### config.mk
export PLATFORM = ihp-sg13g2
export DESIGN_NAME = dfi_phase_injector
export DESIGN_NICKNAME = d
export VERILOG_FILES = /design/src/rtl/dfi_phase_injector.sv
export SDC_FILE = /design/constraint.sdc
export NUM_CORES = 1
export LEC_CHECK = 0
export ABC_CLOCK_PERIOD_IN_PS = 1170
export BUFFER_PORTS_ARGS = -buffer_cell sg13g2_buf_2
export CAP_MARGIN = 25
export CORE_ASPECT_RATIO = 1.1
export CORE_MARGIN = 24
export CORE_UTILIZATION = 46
export CTS_CLUSTER_SIZE = 6
export DETAILED_ROUTE_END_ITERATION = 7
export PLACE_DENSITY = 0.87
export SETUP_SLACK_MARGIN = 0.2
export SYNTH_ARGS = -nofsm -noshare
export SYNTH_HDL_FRONTEND = slang
export SYNTH_SLANG_ARGS = --single-unit
### constraint.sdc
create_clock -name sys_clk -period 1.17 [get_ports sys_clk]
set_clock_uncertainty 0.1 [all_clocks]
set_input_delay 0.234 -clock sys_clk [delete_from_list [all_inputs] [get_ports sys_clk]]
set_output_delay 0.234 -clock sys_clk [all_outputs]
set_load 0.02 [all_outputs]
### src/rtl/dfi_phase_injector.sv
// Single-command DFI injector: places one command on a chosen phase, then drives
// write data or read enable and captures the PHY's read response with latency/timeout.
//
// state   | meaning
// IDLE    | cmd_ready high, waiting for a command
// CMD     | command visible on the selected DFI phase (cycle T)
// WAIT_WR | counting down to the wrdata_en cycle (T+WRLAT)
// WAIT_RD | counting latency until rddata_valid or TIMEOUT
// DONE    | one-cycle rsp_valid pulse
module dfi_phase_injector #(
  parameter int NPHASES  = 4,
  parameter int ADDRBITS = 15,
  parameter int BANKBITS = 3,
  parameter int DATABITS = 64,
  parameter int WRLAT    = 2,
  parameter int TIMEOUT  = 32,
  localparam int PHASEBITS = (NPHASES > 1) ? $clog2(NPHASES) : 1
) (
  input  logic                           sys_clk,
  input  logic                           sys_rst,
  input  logic                           cmd_valid,
  output logic                           cmd_ready,
  input  logic [1:0]                     cmd_op,
  input  logic [PHASEBITS-1:0]           cmd_phase,
  input  logic                           cmd_ras_n,
  input  logic                           cmd_cas_n,
  input  logic                           cmd_we_n,
  input  logic [ADDRBITS-1:0]            cmd_address,
  input  logic [BANKBITS-1:0]            cmd_bank,
  input  logic [NPHASES*DATABITS-1:0]    cmd_wrdata,
  input  logic                           cfg_cke,
  input  logic                           cfg_odt,
  input  logic                           cfg_reset_n,
  output logic [NPHASES*ADDRBITS-1:0]    dfi_address,
  output logic [NPHASES*BANKBITS-1:0]    dfi_bank,
  output logic [NPHASES-1:0]             dfi_cs_n,
  output logic [NPHASES-1:0]             dfi_ras_n,
  output logic [NPHASES-1:0]             dfi_cas_n,
  output logic [NPHASES-1:0]             dfi_we_n,
  output logic [NPHASES-1:0]             dfi_cke,
  output logic [NPHASES-1:0]             dfi_odt,
  output logic [NPHASES-1:0]             dfi_reset_n,
  output logic [NPHASES*DATABITS-1:0]    dfi_wrdata,
  output logic [NPHASES-1:0]             dfi_wrdata_en,
  output logic [NPHASES*DATABITS/8-1:0]  dfi_wrdata_mask,
  output logic [NPHASES-1:0]             dfi_rddata_en,
  input  logic [NPHASES*DATABITS-1:0]    dfi_rddata,
  input  logic [NPHASES-1:0]             dfi_rddata_valid,
  output logic                           rsp_valid,
  output logic                           rsp_timeout,
  output logic [7:0]                     rsp_latency,
  output logic [NPHASES*DATABITS-1:0]    rsp_data,
  output logic [7:0]                     stray_count
);

  localparam int WCW = (WRLAT > 1) ? $clog2(WRLAT) : 1;

  localparam logic [1:0] OP_WRITE = 2'd1;
  localparam logic [1:0] OP_READ  = 2'd2;

  typedef enum logic [2:0] {
    S_IDLE,
    S_CMD,
    S_WAIT_WR,
    S_WAIT_RD,
    S_DONE
  } state_t;

  state_t state, next_state;

  logic [1:0]                  op_q;
  logic [NPHASES*DATABITS-1:0] wrdata_q;
  logic [WCW-1:0]              wr_cnt;
  logic [7:0]                  lat_cnt;
  logic                        accept;
  logic                        rd_hit;
  logic                        rd_expire;

  logic [NPHASES*ADDRBITS-1:0] nxt_address;
  logic [NPHASES*BANKBITS-1:0] nxt_bank;
  logic [NPHASES-1:0]          nxt_cs_n;
  logic [NPHASES-1:0]          nxt_ras_n;
  logic [NPHASES-1:0]          nxt_cas_n;
  logic [NPHASES-1:0]          nxt_we_n;
  logic [NPHASES*DATABITS-1:0] nxt_wrdata;
  logic [NPHASES-1:0]          nxt_wrdata_en;
  logic [NPHASES-1:0]          nxt_rddata_en;

  assign dfi_wrdata_mask = '0;
  assign rd_hit    = |dfi_rddata_valid;
  assign rd_expire = (lat_cnt == 8'(TIMEOUT));

  // Output registers hold the value for the cycle we are about to enter, so the
  // command fields are taken live from cmd_* in the acceptance cycle.
  always_comb begin
    next_state    = state;
    accept        = 1'b0;
    nxt_address   = '0;
    nxt_bank      = '0;
    nxt_cs_n      = '1;
    nxt_ras_n     = '1;
    nxt_cas_n     = '1;
    nxt_we_n      = '1;
    nxt_wrdata    = '0;
    nxt_wrdata_en = '0;
    nxt_rddata_en = '0;
    case (state)
      S_IDLE: begin
        if (cmd_valid && cmd_ready) begin
          accept     = 1'b1;
          next_state = S_CMD;
          for (int i = 0; i < NPHASES; i++) begin
            if (cmd_phase == PHASEBITS'(i)) begin
              nxt_cs_n[i] = 1'b0;
              nxt_address[i*ADDRBITS +: ADDRBITS] = cmd_address;
              nxt_bank[i*BANKBITS +: BANKBITS]    = cmd_bank;
              case (cmd_op)
                OP_WRITE: begin
                  nxt_ras_n[i] = 1'b1;
                  nxt_cas_n[i] = 1'b0;
                  nxt_we_n[i]  = 1'b0;
                end
                OP_READ: begin
                  nxt_ras_n[i] = 1'b1;
                  nxt_cas_n[i] = 1'b0;
                  nxt_we_n[i]  = 1'b1;
                end
                default: begin
                  nxt_ras_n[i] = cmd_ras_n;
                  nxt_cas_n[i] = cmd_cas_n;
                  nxt_we_n[i]  = cmd_we_n;
                end
              endcase
            end
          end
          if (cmd_op == OP_READ) nxt_rddata_en = '1;
        end
      end
      S_CMD: begin
        if (op_q == OP_WRITE) begin
          next_state = S_WAIT_WR;
          if (WRLAT == 1) begin
            nxt_wrdata_en = '1;
            nxt_wrdata    = wrdata_q;
          end
        end else if (op_q == OP_READ) begin
          next_state = S_WAIT_RD;
        end else begin
          next_state = S_DONE;
        end
      end
      S_WAIT_WR: begin
        if (wr_cnt == '0) begin
          next_state = S_DONE;
        end else if (wr_cnt == WCW'(1)) begin
          nxt_wrdata_en = '1;
          nxt_wrdata    = wrdata_q;
        end
      end
      S_WAIT_RD: begin
        if (rd_hit || rd_expire) next_state = S_DONE;
      end
      S_DONE:  next_state = S_IDLE;
      default: next_state = S_IDLE;
    endcase
  end

  always_ff @(posedge sys_clk) begin
    if (sys_rst) state <= S_IDLE;
    else         state <= next_state;
  end

  always_ff @(posedge sys_clk) begin
    if (sys_rst) begin
      op_q     <= '0;
      wrdata_q <= '0;
      wr_cnt   <= '0;
      lat_cnt  <= '0;
    end else begin
      if (accept) begin
        op_q     <= cmd_op;
        wrdata_q <= cmd_wrdata;
      end
      if (state == S_CMD)                        wr_cnt <= WCW'(WRLAT - 1);
      else if (state == S_WAIT_WR && wr_cnt != '0) wr_cnt <= wr_cnt - WCW'(1);
      if (state == S_CMD)          lat_cnt <= 8'd1;
      else if (state == S_WAIT_RD) lat_cnt <= lat_cnt + 8'd1;
    end
  end

  always_ff @(posedge sys_clk) begin
    if (sys_rst) begin
      cmd_ready     <= 1'b0;
      dfi_address   <= '0;
      dfi_bank      <= '0;
      dfi_cs_n      <= '1;
      dfi_ras_n     <= '1;
      dfi_cas_n     <= '1;
      dfi_we_n      <= '1;
      dfi_cke       <= '0;
      dfi_odt       <= '0;
      dfi_reset_n   <= '0;
      dfi_wrdata    <= '0;
      dfi_wrdata_en <= '0;
      dfi_rddata_en <= '0;
    end else begin
      cmd_ready     <= (next_state == S_IDLE);
      dfi_address   <= nxt_address;
      dfi_bank      <= nxt_bank;
      dfi_cs_n      <= nxt_cs_n;
      dfi_ras_n     <= nxt_ras_n;
      dfi_cas_n     <= nxt_cas_n;
      dfi_we_n      <= nxt_we_n;
      dfi_cke       <= {NPHASES{cfg_cke}};
      dfi_odt       <= {NPHASES{cfg_odt}};
      dfi_reset_n   <= {NPHASES{cfg_reset_n}};
      dfi_wrdata    <= nxt_wrdata;
      dfi_wrdata_en <= nxt_wrdata_en;
      dfi_rddata_en <= nxt_rddata_en;
    end
  end

  // A valid arriving in the TIMEOUT cycle wins over the timeout.
  always_ff @(posedge sys_clk) begin
    if (sys_rst) begin
      rsp_valid   <= 1'b0;
      rsp_timeout <= 1'b0;
      rsp_latency <= '0;
      rsp_data    <= '0;
      stray_count <= '0;
    end else begin
      rsp_valid <= (next_state == S_DONE);
      if (state == S_WAIT_RD && next_state == S_DONE) begin
        if (rd_hit) begin
          rsp_data    <= dfi_rddata;
          rsp_latency <= lat_cnt;
          rsp_timeout <= 1'b0;
        end else begin
          rsp_data    <= '0;
          rsp_latency <= 8'(TIMEOUT);
          rsp_timeout <= 1'b1;
        end
      end else if (next_state == S_DONE) begin
        rsp_latency <= '0;
        rsp_timeout <= 1'b0;
      end
      if (rd_hit && state != S_WAIT_RD && stray_count != 8'hFF)
        stray_count <= stray_count + 8'd1;
    end
  end

endmodule

### ihp-sg13g2_excerpts/config.mk
# Some lines of ihp-sg13g2/config.mk
# The design's config.mk overrides what is set with ?=.
export DONT_USE_CELLS += \
sg13g2_lgcp_1 \
sg13g2_sighold \
sg13g2_slgcp_1 \
sg13g2_dfrbp_2
export CORE_MARGIN ?= 17.5
export PLACE_DENSITY ?= 0.65
export MIN_ROUTING_LAYER    ?= Metal2
export MAX_ROUTING_LAYER    ?= Metal5
### ihp-sg13g2_excerpts/tech.lef
# Some lines of ihp-sg13g2/lef/sg13g2_tech.lef
LAYER Metal2
  TYPE ROUTING ;
  DIRECTION VERTICAL ;
  PITCH 0.48 ;
  WIDTH 0.20 ;
END Metal2
LAYER Metal3
  TYPE ROUTING ;
  DIRECTION HORIZONTAL ;
  PITCH 0.42 ;
  WIDTH 0.20 ;
END Metal3
LAYER Metal4
  TYPE ROUTING ;
  DIRECTION VERTICAL ;
  PITCH 0.48 ;
  WIDTH 0.20 ;
END Metal4
LAYER Metal5
  TYPE ROUTING ;
  DIRECTION HORIZONTAL ;
  PITCH 0.42 ;
  WIDTH 0.20 ;
END Metal5
# Some lines of ihp-sg13g2/lef/sg13g2_stdcell.lef
SITE CoreSite
  CLASS CORE ;
  SIZE 0.48 BY 3.78 ;
END CoreSite
### ihp-sg13g2_excerpts/setRC.tcl
# Some lines of ihp-sg13g2/setRC.tcl
# kohm/um and pF/um, for estimates until the routed wires are extracted.
set_layer_rc -layer Metal2 -resistance 2.53519E-03 -capacitance 1.69121E-04
set_layer_rc -layer Metal3 -resistance 1.54329E-03 -capacitance 1.82832E-04
set_layer_rc -layer Metal4 -resistance 6.31424E-04 -capacitance 1.66454E-04
set_layer_rc -layer Metal5 -resistance 6.84051E-04 -capacitance 8.57431E-05
set_wire_rc -signal -resistance 2.07259E-03 -capacitance 1.73072E-04
set_wire_rc -clock -resistance 2.48603E-03 -capacitance 1.44812E-04
### ihp-sg13g2_excerpts/cells.lib
/* Excerpt of the cell library that the flow read, with its values unchanged. Cells: for some kinds
   of gate, the type with the most instances after synthesis of run 1. It also covers part of the
   worst setup path after synthesis of run 1. Some of that path's arcs have their delay table, in
   full. The other tables are samples, cut to their first index points. Other cells, attributes and
   tables are omitted. */
/* ihp-sg13g2/lib/sg13g2_stdcell_typ_1p20V_25C.lib */
library (sg13g2_stdcell_typ_1p20V_25C) {
  delay_model : table_lookup;
  capacitive_load_unit (1,pf);
  leakage_power_unit : "1pW";
  time_unit : "1ns";
  voltage_unit : "1V";
  nom_temperature : 25;
  nom_voltage : 1.2;
  operating_conditions (sg13g2_stdcell_typ_1p20V_25C) {
    process : 1;
    temperature : 25;
    voltage : 1.2;
  }
  power_lut_template (POWER_7x7ds1) {
    variable_1 : input_transition_time;
    variable_2 : total_output_net_capacitance;
  }
  lu_table_template (TIMING_DELAY_7x7ds1) {
    variable_1 : input_net_transition;
    variable_2 : total_output_net_capacitance;
  }
  power_lut_template (passive_POWER_7x1ds1) {
    variable_1 : input_transition_time;
  }
  cell (sg13g2_and2_1) {
    area : 9.072;
    cell_leakage_power : 137.61;
    pin (X) {
      direction : "output";
      function : "(A*B)";
    }
    pin (A) {
      direction : "input";
      capacitance : 0.00254256;
    }
    pin (B) {
      direction : "input";
      capacitance : 0.00253612;
    }
  }
  cell (sg13g2_dfrbpq_1) {
    area : 48.9888;
    cell_leakage_power : 510.516;
    pin (Q) {
      direction : "output";
      function : "IQ";
      timing () {
        related_pin : "CLK";
        timing_sense : non_unate;
        timing_type : rising_edge;
        cell_fall (TIMING_DELAY_7x7ds1) {
          index_1 ("0.0186, 0.0966, 0.174, 0.3294, 0.6408, 1.263, 2.5074");
          index_2 ("0.001, 0.0234, 0.039, 0.0648, 0.108, 0.18, 0.3");
          values ( \
            "0.154285, 0.209118, 0.243731, 0.300859, 0.396453, 0.555453, 0.820278", \
            "0.191894, 0.246853, 0.281603, 0.338701, 0.434144, 0.593605, 0.857955", \
            "0.217177, 0.272107, 0.306819, 0.363899, 0.459339, 0.618299, 0.883161", \
            "0.253708, 0.308658, 0.343414, 0.400468, 0.495945, 0.654813, 0.919667", \
            "0.304544, 0.359502, 0.394272, 0.451322, 0.546755, 0.705678, 0.97054", \
            "0.373717, 0.428682, 0.463415, 0.520528, 0.615938, 0.774976, 1.03977", \
            "0.460282, 0.51517, 0.549932, 0.607023, 0.702482, 0.861511, 1.12629" \
          );
        }
      }
    }
    pin (CLK) {
      direction : "input";
      capacitance : 0.00276968;
      internal_power () {
        rise_power (passive_POWER_7x1ds1) {
          index_1 ("0.0186, 0.0966, 0.174");
          values ( \
            "0.0110468, 0.0106605, 0.0106869" \
          );
        }
      }
    }
    pin (D) {
      direction : "input";
      capacitance : 0.00141962;
    }
    pin (RESET_B) {
      direction : "input";
      capacitance : 0.00508666;
    }
    ff (IQ,IQN) {
      clear : "RESET_B'";
      clocked_on : "CLK";
      next_state : "D";
    }
  }
  cell (sg13g2_nand2_1) {
    area : 7.2576;
    cell_leakage_power : 81.2456;
    pin (Y) {
      direction : "output";
      function : "!(A*B)";
      internal_power () {
        related_pin : "B";
        rise_power (POWER_7x7ds1) {
          index_1 ("0.0186, 0.0966");
          index_2 ("0.001, 0.0234");
          values ( \
            "0.00191815, 0.00206323", \
            "0.00176814, 0.00192937" \
          );
        }
      }
    }
    pin (A) {
      direction : "input";
      capacitance : 0.00288593;
    }
    pin (B) {
      direction : "input";
      capacitance : 0.00297812;
    }
  }
  cell (sg13g2_or4_1) {
    area : 14.5152;
    pin (X) {
      direction : "output";
      function : "(A+B+C+D)";
      timing () {
        related_pin : "B";
        timing_sense : positive_unate;
        timing_type : combinational;
        cell_fall (TIMING_DELAY_7x7ds1) {
          index_1 ("0.0186, 0.0966, 0.174, 0.3294, 0.6408, 1.263, 2.5074");
          index_2 ("0.001, 0.0234, 0.039, 0.0648, 0.108, 0.18, 0.3");
          values ( \
            "0.181325, 0.268258, 0.309495, 0.371542, 0.469797, 0.630878, 0.897487", \
            "0.207851, 0.294941, 0.336359, 0.39829, 0.496781, 0.65741, 0.924235", \
            "0.227657, 0.315357, 0.35701, 0.419156, 0.517663, 0.678368, 0.945088", \
            "0.258387, 0.349032, 0.391333, 0.45422, 0.553224, 0.714335, 0.981001", \
            "0.302247, 0.398725, 0.442148, 0.507058, 0.606433, 0.768389, 1.03559", \
            "0.357029, 0.466293, 0.512459, 0.57855, 0.680087, 0.842298, 1.10993", \
            "0.432133, 0.563084, 0.615348, 0.686853, 0.790873, 0.955316, 1.22272" \
          );
        }
      }
    }
    pin (A) {
      direction : "input";
      capacitance : 0.00258785;
    }
    pin (B) {
      direction : "input";
      capacitance : 0.00249715;
    }
    pin (C) {
      direction : "input";
      capacitance : 0.00246439;
    }
    pin (D) {
      direction : "input";
      capacitance : 0.00238229;
    }
  }
}
Cells and area after synthesis of run 1, for the excerpt's cell types
Cells by type
  dfrbpq_1: number 893, area of all instances 43747.0 µm²
  nand2_1: number 794, area of all instances 5762.5 µm²
  and2_1: number 334, area of all instances 3030.0 µm²
  or4_1: number 3, area of all instances 43.5 µm²
  types not in the excerpt (28): number 1171, area of all instances 10625.1 µm²
  total: number 3195, area of all instances 63208.2 µm²

Slew, load and delay along the worst setup path after synthesis of run 1
OpenSTA, ideal clock, no wires.
Start of the path
  path type: register to register
  clock arrival at the launching flip-flop: 0.0000 ns
Arc by arc
  dfrbpq_1: timing arc CLK to Q, transitions rise to fall, input slew 0.0000 ns, fanout 2, load 0.0284 pF, arc delay 0.2112 ns, arrival at the output 0.2112 ns
  buf_8: timing arc A to X, transitions fall to fall, input slew 0.0936 ns, fanout 10, load 0.0280 pF, arc delay 0.1085 ns, arrival at the output 0.3197 ns
  or4_1: timing arc B to X, transitions fall to fall, input slew 0.0285 ns, fanout 1, load 0.0036 pF, arc delay 0.1946 ns, arrival at the output 0.5143 ns
  buf_4: timing arc A to X, transitions fall to fall, input slew 0.0438 ns, fanout 2, load 0.0138 pF, arc delay 0.0834 ns, arrival at the output 0.5977 ns
  buf_8: timing arc A to X, transitions fall to fall, input slew 0.0265 ns, fanout 10, load 0.0327 pF, arc delay 0.0780 ns, arrival at the output 0.6757 ns
  nor4_2: timing arc D to Y, transitions fall to rise, input slew 0.0280 ns, fanout 4, load 0.0226 pF, arc delay 0.1962 ns, arrival at the output 0.8719 ns
  buf_8: timing arc A to X, transitions rise to rise, input slew 0.2495 ns, fanout 10, load 0.0272 pF, arc delay 0.1466 ns, arrival at the output 1.0185 ns
  and2_1: timing arc B to X, transitions rise to rise, input slew 0.0376 ns, fanout 1, load 0.0014 pF, arc delay 0.0796 ns, arrival at the output 1.0981 ns
At the end point
  arrival time: 1.0981 ns
  required time: 0.9541 ns
  setup slack: -0.1440 ns

==> metrics, run 1 <==
status=finished, violations left; violated checks=fanout limit, setup timing; Sum Neg Setup Slack=-226430 ps; final std cells w/o fill=6345; Die Span Y=437 um; setup ws final=-527 ps; Die Wd=401 um; RSZ-0062 raised after global routing=yes; area fraction of the dominant cell type after synthesis=69.2%; Max transition margin=85.0%; crit share post-route=145%; vias=43900; routed wl Metal4=75900 um; WL per Instance=53.3 um; Worst-path clk slew=20 ps; Slew Viols, Final=0; core area=136000 um2; dominant synthesized flop cell=dfrbpq_1; detailed placement HPWL=159000 um; R2R Setup Slk=-530 ps; CTS tree=done; initial antenna violation count=0; DR WL Metal3=112000 um; Critical Path Start Type=register; Starting Density=46.4%; worst vdd ir=0.0151 V; WP data required=1320 ps; gr usage total=21.5%; Crit. End Element=register; max-fanout violation count=1; Num CTS Buffers=198; # Max-Cap Violations=0; most frequent cell after synthesis=dfrbpq_1; Routed Antenna Nets=0; routed length on Metal2=148000 um; hold slack=137 ps; Synth area leader=dfrbpq_1; CP endpoint=rsp_data[109]$_SDFFE_PP0P_; Bufs on Longest Clock Path=4; worst path arrival time=1850 ps; power density over the cells=805 nW/um2; drc violations=0; Hold Vio Cnt, Final=0; largest net degree at the start of global routing=17; Die ar.=175000 um2; vias per inst=6.91; Leak=3150 nW; post-synthesis sequential area ratio=69.2%; crit path launch=lat_cnt[0]$_SDFFE_PP0P_; Post-Place Cells=5463; syn_area_per_cell=19.8 um2; final global-route overflow total=0; hold crit path type=in -> reg; share of cells above drive strength 1=34.0%; synth warn=1; worst skew pair latency=420 ps; 1st-pass router iterations=6; synthesized cell area=63200 um2; global-route wire length before repair=402000 um; fin nets=6880; Final Setup Violations=908; synthesized flop and latch total=893; I/O Pins=1218; actual slew at the worst max-slew pin=376 ps; num rows=102; maximum clock rate=589 MHz; Cells after Synth=3195; top cells by area, synth=dfrbpq_1, nand2_1, and2_1; vias in the first global route=38400; r2r worst-path depth=11; synth cell count leaders=dfrbpq_1, nand2_1, and2_1; Area Growth Syn to Fin=73.0%; worst-path fanout max=8; routability cong.=0.648; TritonCTS sink count=893; top sig layer=Metal5; critical setup path kind=reg -> reg; H-tree Lvls=5; detailed router's first-iteration violation count=6894; Reg2Reg Launch Point=lat_cnt[0]$_SDFFE_PP0P_; n_taps=0; crit path time final=1700 ps; synth unique cells=32; clk root buf=buf_16; Worst R2R End=rsp_data[109]$_SDFFE_PP0P_; total wire length=338000 um; Antenna Cells=0; Buffers on Ports=1185
==> power breakdown <==
group          internal, mW  switching [mW]  total [mW]
logic                  3.26            3.16        6.42
clock network          26.0            13.3        39.3
registers              42.0           0.313        42.3
total                  71.2            16.7        88.0
==> final cells by class <==
type	count	area, um2
fill	3556	26900
clock buffer	211	9490
inverter	277	1510
tie	925	6710
clock inverter	1	5.44
sequential	893	43800
timing repair buffer	2275	31500
multi-input combinational	1763	16400
==> critical path, cell delays in order (launching register included) <==
cell	delay (ps)
dfrbpq_2	200
nor4_2	160
nand4_1	160
buf_2	120
a21oi_2	110
buf_8	110
buf_16	80
buf_1	100
buf_8	100
buf_16	80
buf_8	80
o21ai_1	110
==> cell usage in the layout (no fill, tap or decap), drive strengths merged <==
cell type / netlist / routed
a22oi: 2 / 2
xor2: 5 / 5
nor2: 16 / 16
buf: 260 / 1944
nand3b: 1 / 1
and4: 6 / 6
nor3: 4 / 4
mux2: 2 / 2
nand2b: 2 / 2
or2: 2 / 2
tiehi: 1 / 893
or4: 3 / 3
nand2: 794 / 794
dfrbpq: 893 / 893
inv: 277 / 278
dlygate4sd3: 0 / 542
nor4: 13 / 13
o21ai: 277 / 277
a21o: 4 / 4
nand3: 5 / 5
a21oi: 271 / 271
a221oi: 1 / 1
xnor2: 6 / 6
and2: 334 / 334
nand4: 5 / 5
tielo: 1 / 32
nor2b: 10 / 10
==> registers in the layout, indices dropped and copies added (netlist names), 8 cells and up <==
register	flops
dfi_bank	12
lat_cnt	8
dfi_address	60
dfi_wrdata	256
rsp_latency	8
rsp_data	256
stray_count	8
wrdata_q	256
==> logic make-up (layout without fill, tap and decap cells) <==
| family | Yosys count | count (layout) | share of synthesized area, % |
|---|---|---|---|
| DFF | 893 | 893 | 69.2 |
| buffers and inverters | 537 | 2764 | 7.37 |
| xor gates and xnor gates | 11 | 11 | 0.253 |
| muxes | 2 | 2 | 0.0574 |
| and+or+nand+nor | 1195 | 1195 | 15.1 |
| AOI/OAI and AO/OA | 555 | 555 | 8.01 |
| other | 2 | 925 | 0.0230 |
==> through the flow <==
| step | power, mW | instance area [um2] | util [%] | worst slack, ps |
|---|---|---|---|---|
| 4_1_cts | 84.1 | 105000 | 77.1 | -286 |
| 3_5_place_dp | 45.2 | 83100 | 61.0 | -572 |
| 5_1_grt | 88.6 | 109000 | 80.3 | -664 |
| 6_report | 88.0 | 109000 | 80.3 | -527 |
| 3_3_place_gp | 45.1 | 83000 | 61.0 | -507 |
| 2_1_floorplan | 43.8 | 71300 | - | -109 |
==> how the worst min path moves through the flow <==
stage | cells past startpoint | slack (ps) | from | endpoint
final | 4 | 140 | sys_rst | wr_cnt$_SDFFE_PP0P_
after global routing | 4 | 20 | sys_rst | wr_cnt$_SDFFE_PP0P_
after CTS | 3 | 0.4 | sys_rst | state[2]$_SDFF_PP0_
after detailed placement | 1 | 160 | wrdata_q[241]$_SDFFE_PP0P_ | dfi_wrdata[241]$_SDFF_PP0_
after global placement | 1 | 160 | wrdata_q[83]$_SDFFE_PP0P_ | dfi_wrdata[83]$_SDFF_PP0_
after floorplan | 1 | 150 | wrdata_q[0]$_SDFFE_PP0P_ | dfi_wrdata[0]$_SDFF_PP0_
==> layer usage <==
metal,vias to the layer above,global-route usage [%]
Metal1,16100,-
Metal2,21500,53.9
Metal3,5987,26.0
Metal4,298,9.73
Metal5,-,0.107
==> repair_timing <==
action / CTS / global route
setup buffers: 50 / 78
resized for setup: 342 / 410
hold buffers: 541 / 1
endpoints found under the hold margin: 598 / 3
setup endpoints to repair: 1528 / 1529
pin swaps: 87 / 116
Power figures use the tool's default switching activity.
==> run 2, diff against run 1 <==
- CORE_ASPECT_RATIO: 1.1 -> 1.2
==> run 2 against run 1 <==
The run still ends with fanout limit, setup timing unresolved. Final cell count rose by 0.47%. Highest routed layer unchanged. Largest cell class unchanged. Maximum frequency rose by 3.5%. Sequential cell count stayed put. Combinational power up 10%. Critical path depth unchanged.
==> metrics, run 2 (same netlist as run 1, synthesis figures left out) <==
vias per inst=7.10; worst path arrival time=1770 ps; RSZ-0062 raised after global routing=yes; commonest non-fill, non-tap cells in the layout=buf_2, tiehi, dfrbpq_1; R2R Setup Slk=-470 ps; Starting Density=46.7%; max incr delay on CP=280 ps; critical setup path kind=reg -> reg; routability cong.=0.662; Largest regs=dfi_wrdata x256, rsp_data x256, wrdata_q x256; Final Setup Violations=918; Die Wd=386 um; crit share post-route=140%; Post-Place Cells=5466; dpl cell area=83300 um2; maximum clock rate=610 MHz; crit-path cells=buf_8 -> buf_16 -> buf_8 -> buf_16 -> buf_16 -> buf_16 -> nor2b_1 -> a22oi_1 -> buf_4 -> o21ai_1 -> o21ai_1; Bufs on Longest Clock Path=4; clk root buf=buf_16; Crit. End Element=register; gr usage total=23.0%; WL per Instance=57.7 um; Worst-path clk slew=30 ps; fin nets=6902; H-tree Lvls=5; Final Instance Area=114000 um2; I/O Pins=1218; worst vdd ir=0.0368 V; initial antenna violation count=5; core area=135000 um2; CP max stage cell=o21ai_1; Buffers on Ports=1185; Leak=2980 nW; violated checks=fanout limit, setup timing; n_taps=0; status=finished, violations left; Hold Vio Cnt, Final=0; Crit path top cell by count=buf_16; global-route wire length before repair=427000 um; worst skew pair latency=420 ps; actual slew at the worst max-slew pin=388 ps; Buf/Inv on CP=7; filler instances=3056; Routed Antenna Nets=0; detailed placement HPWL=158000 um; CTS tree=done; hold crit path type=in -> reg; # Max-Cap Violations=0; Die ar.=175000 um2; max-fanout violation count=1; CP delay by family, top=buffers and inverters; Num CTS Buffers=198; Critical Path Start Type=register; vias in the first global route=39800; detailed router's first-iteration violation count=7824; largest net degree at the start of global routing=17; worst-path fanout max=8; final global-route overflow total=0; total wire length=368000 um; TritonCTS sink count=893; 1st-pass router iterations=5; pre-CTS WS=-425 ps; power density over the cells=787 nW/um2; num rows=106; share of cells above drive strength 1=41.2%; commonest non-fill, non-tap cell in the layout=buf_2; Area Growth Syn to Fin=79.6%; crit path time final=1640 ps; setup ws final=-469 ps; WP data required=1300 ps; Die Span Y=454 um; final std cells w/o fill=6375; Max transition margin=84.5%; Slew Viols, Final=0; vias=45200; drc violations=0
## run 2: tightest hold or removal path, delay by kind of cell
kind | cells | cell delay [ps]
AOI/OAI and AO/OA | 1 | 60
buffers and inverters | 2 | 320
## run 2: cell type report
type                       instances  area [um2]  share of cell area, %
sequential                       893       43800                   38.6
clock buffer                     217        9540                   8.40
inverter                         277        1510                   1.33
tie                              925        6710                   5.91
multi-input combinational       1763       18100                   16.0
antenna                            2        10.9                0.00959
clock inverter                     1        5.44                0.00480
timing repair buffer            2297       33800                   29.8
## run 2: routing by layer
layer / vias to the layer above / track usage (%) / wire [um]
Metal2: 22300 / 58.1 / 158000
Metal1: 16100 / - / -
Metal3: 6397 / 27.1 / 121000
Metal5: - / 0.0175 / 2540
Metal4: 368 / 10.8 / 86500
## run 2: power breakdown
group          switching, mW  internal [mW]
registers              0.358           42.0
clock network           13.9           26.1
logic                   3.52           3.56
## run 2: through the flow
step                      hold WS, ps  util [%]  setup TNS [ps]  total power [mW]
after floorplan                   155         -          -15670              43.8
after global placement            156      61.5         -238450              45.1
after detailed placement          159      61.5         -248200              45.2
after CTS                       0.444      81.3          -78920              84.8
after global routing             82.9      83.8         -300810              89.7
final                             170      83.8         -234660              89.3
## run 2: worst paths after layout
| kind | startpoint | end | cells past startpoint |
|---|---|---|---|
| min reg2reg | wrdata_q[165]$_SDFFE_PP0P_ | dfi_wrdata[165]$_SDFF_PP0_ | 1 |
| max reg2reg | state[1]$_SDFF_PP0_ | rsp_latency[3]$_SDFFE_PP0P_ | 11 |
| max | state[1]$_SDFF_PP0_ | rsp_latency[3]$_SDFFE_PP0P_ | 11 |
| min | sys_rst | wrdata_q[158]$_SDFFE_PP0P_ | 3 |
## run 2: repair_timing
action | CTS | global route
endpoints found under the setup margin | 1529 | 1529
hold endpoints to repair | 604 | 0
hold buffers | 540 | 0
setup buffers | 77 | 72
pin swaps | 288 | 179
resized for setup | 934 | 386
==> run 3, diff against run 2 <==
- ABC_CLOCK_PERIOD_IN_PS: 1170 -> 1900
- BUFFER_PORTS_ARGS: -buffer_cell sg13g2_buf_2 -> -buffer_cell sg13g2_buf_4
- CORE_AREA: unset -> 24 24 396 399
- CORE_ASPECT_RATIO: 1.2 -> unset
- CORE_MARGIN: 24 -> unset
- CORE_UTILIZATION: 46 -> unset
- DIE_AREA: unset -> 0 0 420 423
- PLACE_DENSITY: 0.87 -> 0.83
- clock period: 1.17 -> 1.9 ns (I/O delays scaled with it)
==> run 3 against run 2 <==
The flow still finishes with violations (fanout limit, setup timing). Sequential share of layout area is 2.8 points higher. Sequential power is 39% lower. Design area shrank 6.9%. Wire length shrank 25%. Clock power is 41% lower. Critical path type unchanged. Sequential cell count is the same. Combinational power shrank 59%. Final cell count down 3.7%. Die area is 1.3% higher. First-iteration DRC count decreased by 37%. Power down 41%.
==> metrics, run 3 (same netlist as run 1, synthesis figures left out) <==
status=finished, violations left; violated checks=fanout limit, setup timing; hold crit path type=in -> reg; Bufs on Longest Clock Path=4; Die Span Y=423 um; Num CTS Buffers=198; Die Wd=420 um; Worst-path clk slew=20 ps; drc violations=0; Core Util, Final=76.7%; final std cells w/o fill=6141; initial antenna violation count=0; Buffers on Ports=1185; Final Instance Area=106000 um2; routability cong.=0.670; WP data required=2010 ps; maximum clock rate=525 MHz; crit share post-route=100%; max-fanout violation count=1; CTS tree=done; Post-Place Cells=5375; worst path arrival time=2020 ps; crit-path cells=nand3b_1 -> buf_4 -> buf_4 -> nor3_2 -> buf_2 -> buf_8 -> buf_1 -> buf_4 -> buf_1 -> nand2_1 -> o21ai_1; Antenna Cells=0; detailed router's first-iteration violation count=4934; Crit path top cell by count=buf_4; critical setup path kind=reg -> reg; n_taps=0; hold slack=94.2 ps; commonest non-fill, non-tap cell in the layout=buf_4; detailed placement HPWL=153000 um; vias per inst=6.32; # Max-Cap Violations=0; Critical Path Start Type=register; RSZ-0062 raised after global routing=yes; Largest regs=dfi_wrdata x256, rsp_data x256, wrdata_q x256; share of cells above drive strength 1=25.0%; Seq pwr share=49.5%; num rows=98; Max transition margin=81.6%; Gate power share=5.5%; commonest non-fill, non-tap cells in the layout=buf_4, tiehi, dfrbpq_1; I/O Pins=1218; Clk pwr share=45.0%; CP delay by family, top=buffers and inverters; internal power=43.3 mW; Routed Antenna Nets=0; worst skew pair latency=410 ps; Psw=9.23 mW; CP max stage cell=dfrbpq_1; max incr delay on CP=240 ps; routed wl Metal4=42100 um; gr usage total=17.3%; Crit. End Element=register; global-route wire length before repair=333000 um; Sw Share=17.6%; final global-route overflow total=0; worst-path fanout max=8; H-tree Lvls=5; vias in the first global route=34200; TritonCTS sink count=893; total wire length=276000 um; 1st-pass router iterations=8; worst vdd ir=0.0416 V; Leak=3320 nW; vias=38800; fin nets=6678; Hold Vio Cnt, Final=0; dpl cell area=87000 um2; power density over the cells=497 nW/um2; Final Setup Violations=1; DR WL Metal3=99000 um; actual slew at the worst max-slew pin=461 ps; WL per Instance=45.0 um; core area=138000 um2; routed length on Metal2=135000 um; setup ws final=-3.65 ps; Starting Density=45.9%; Die ar.=178000 um2; Area Growth Syn to Fin=67.2%; crit path time final=1900 ps; Buf/Inv on CP=7; clk root buf=buf_16; Slew Viols, Final=0; largest net degree at the start of global routing=17
-- run 3: cell types whose count changed in the layout (fill, tap and decap cells not counted), sizes merged --
cell and change:
antennanp -2, buf -228, dlygate4sd3 -4
-- run 3: metrics by stage --
stage	power [mW]	TNS [ps]	setup WS, ps
final	52.5	-3.65	-3.65
after global routing	53.2	-152	-69.2
after CTS	51.0	0	209
after detailed placement	27.9	-96080	-509
after global placement	27.8	-89990	-503
after floorplan	26.9	0	519
-- run 3: per-layer routing --
metal	up-vias	global-route usage [%]	share of wire [%]
Metal5	-	0	0.18
Metal4	76	3.98	15
Metal3	3749	22.4	36
Metal2	19300	45.6	49
Metal1	15700	-	-
-- run 3: final cells by class --
class                           instances  area, um2
Inverter                              277       1510
Timing Repair Buffer                 2073      29400
Tie cell                              925       6710
Fill cell                            4225      32100
Sequential cell                       893      43800
Multi-Input combinational cell       1763      14800
Clock buffer                          209       9480
Clock inverter                          1       5.44
-- run 3: power groups by stage --
stage | Sequential, mW | Clock, mW | Combinational (mW)
after floorplan | 26.1 | 0 | 0.798
after global placement | 26.1 | 0 | 1.68
after detailed placement | 26.2 | 0 | 1.71
after CTS | 26.0 | 22.7 | 2.36
after global routing | 26.0 | 24.2 | 3.02
final | 26.0 | 23.6 | 2.89
-- run 3: final timing paths --
kind	startpoint	endpoint	slack (ps)	depth (start not counted)
max reg2reg	state[1]$_SDFF_PP0_	rsp_data[20]$_SDFFE_PP0P_	-4	11
min reg2reg	wrdata_q[115]$_SDFFE_PP0P_	dfi_wrdata[115]$_SDFF_PP0_	170	1
min	cmd_wrdata[12]	wrdata_q[12]$_SDFFE_PP0P_	90	3
max	state[1]$_SDFF_PP0_	rsp_data[20]$_SDFFE_PP0P_	-4	11
-- run 3: timing repair --
| action | in CTS | in global routing |
|---|---|---|
| hold endpoints to repair | 478 | 118 |
| hold buffers | 428 | 108 |
| pin swaps | 3 | 8 |
| setup endpoints to repair | 295 | 247 |
| setup buffers | 5 | 15 |
| cloned | 0 | 0 |
| gates resized for setup | 4 | 50 |
-- run 3: worst min-delay path, stage by stage --
cell and delay (ps):
buf_4 60, nand2_1 30, a21oi_1 70
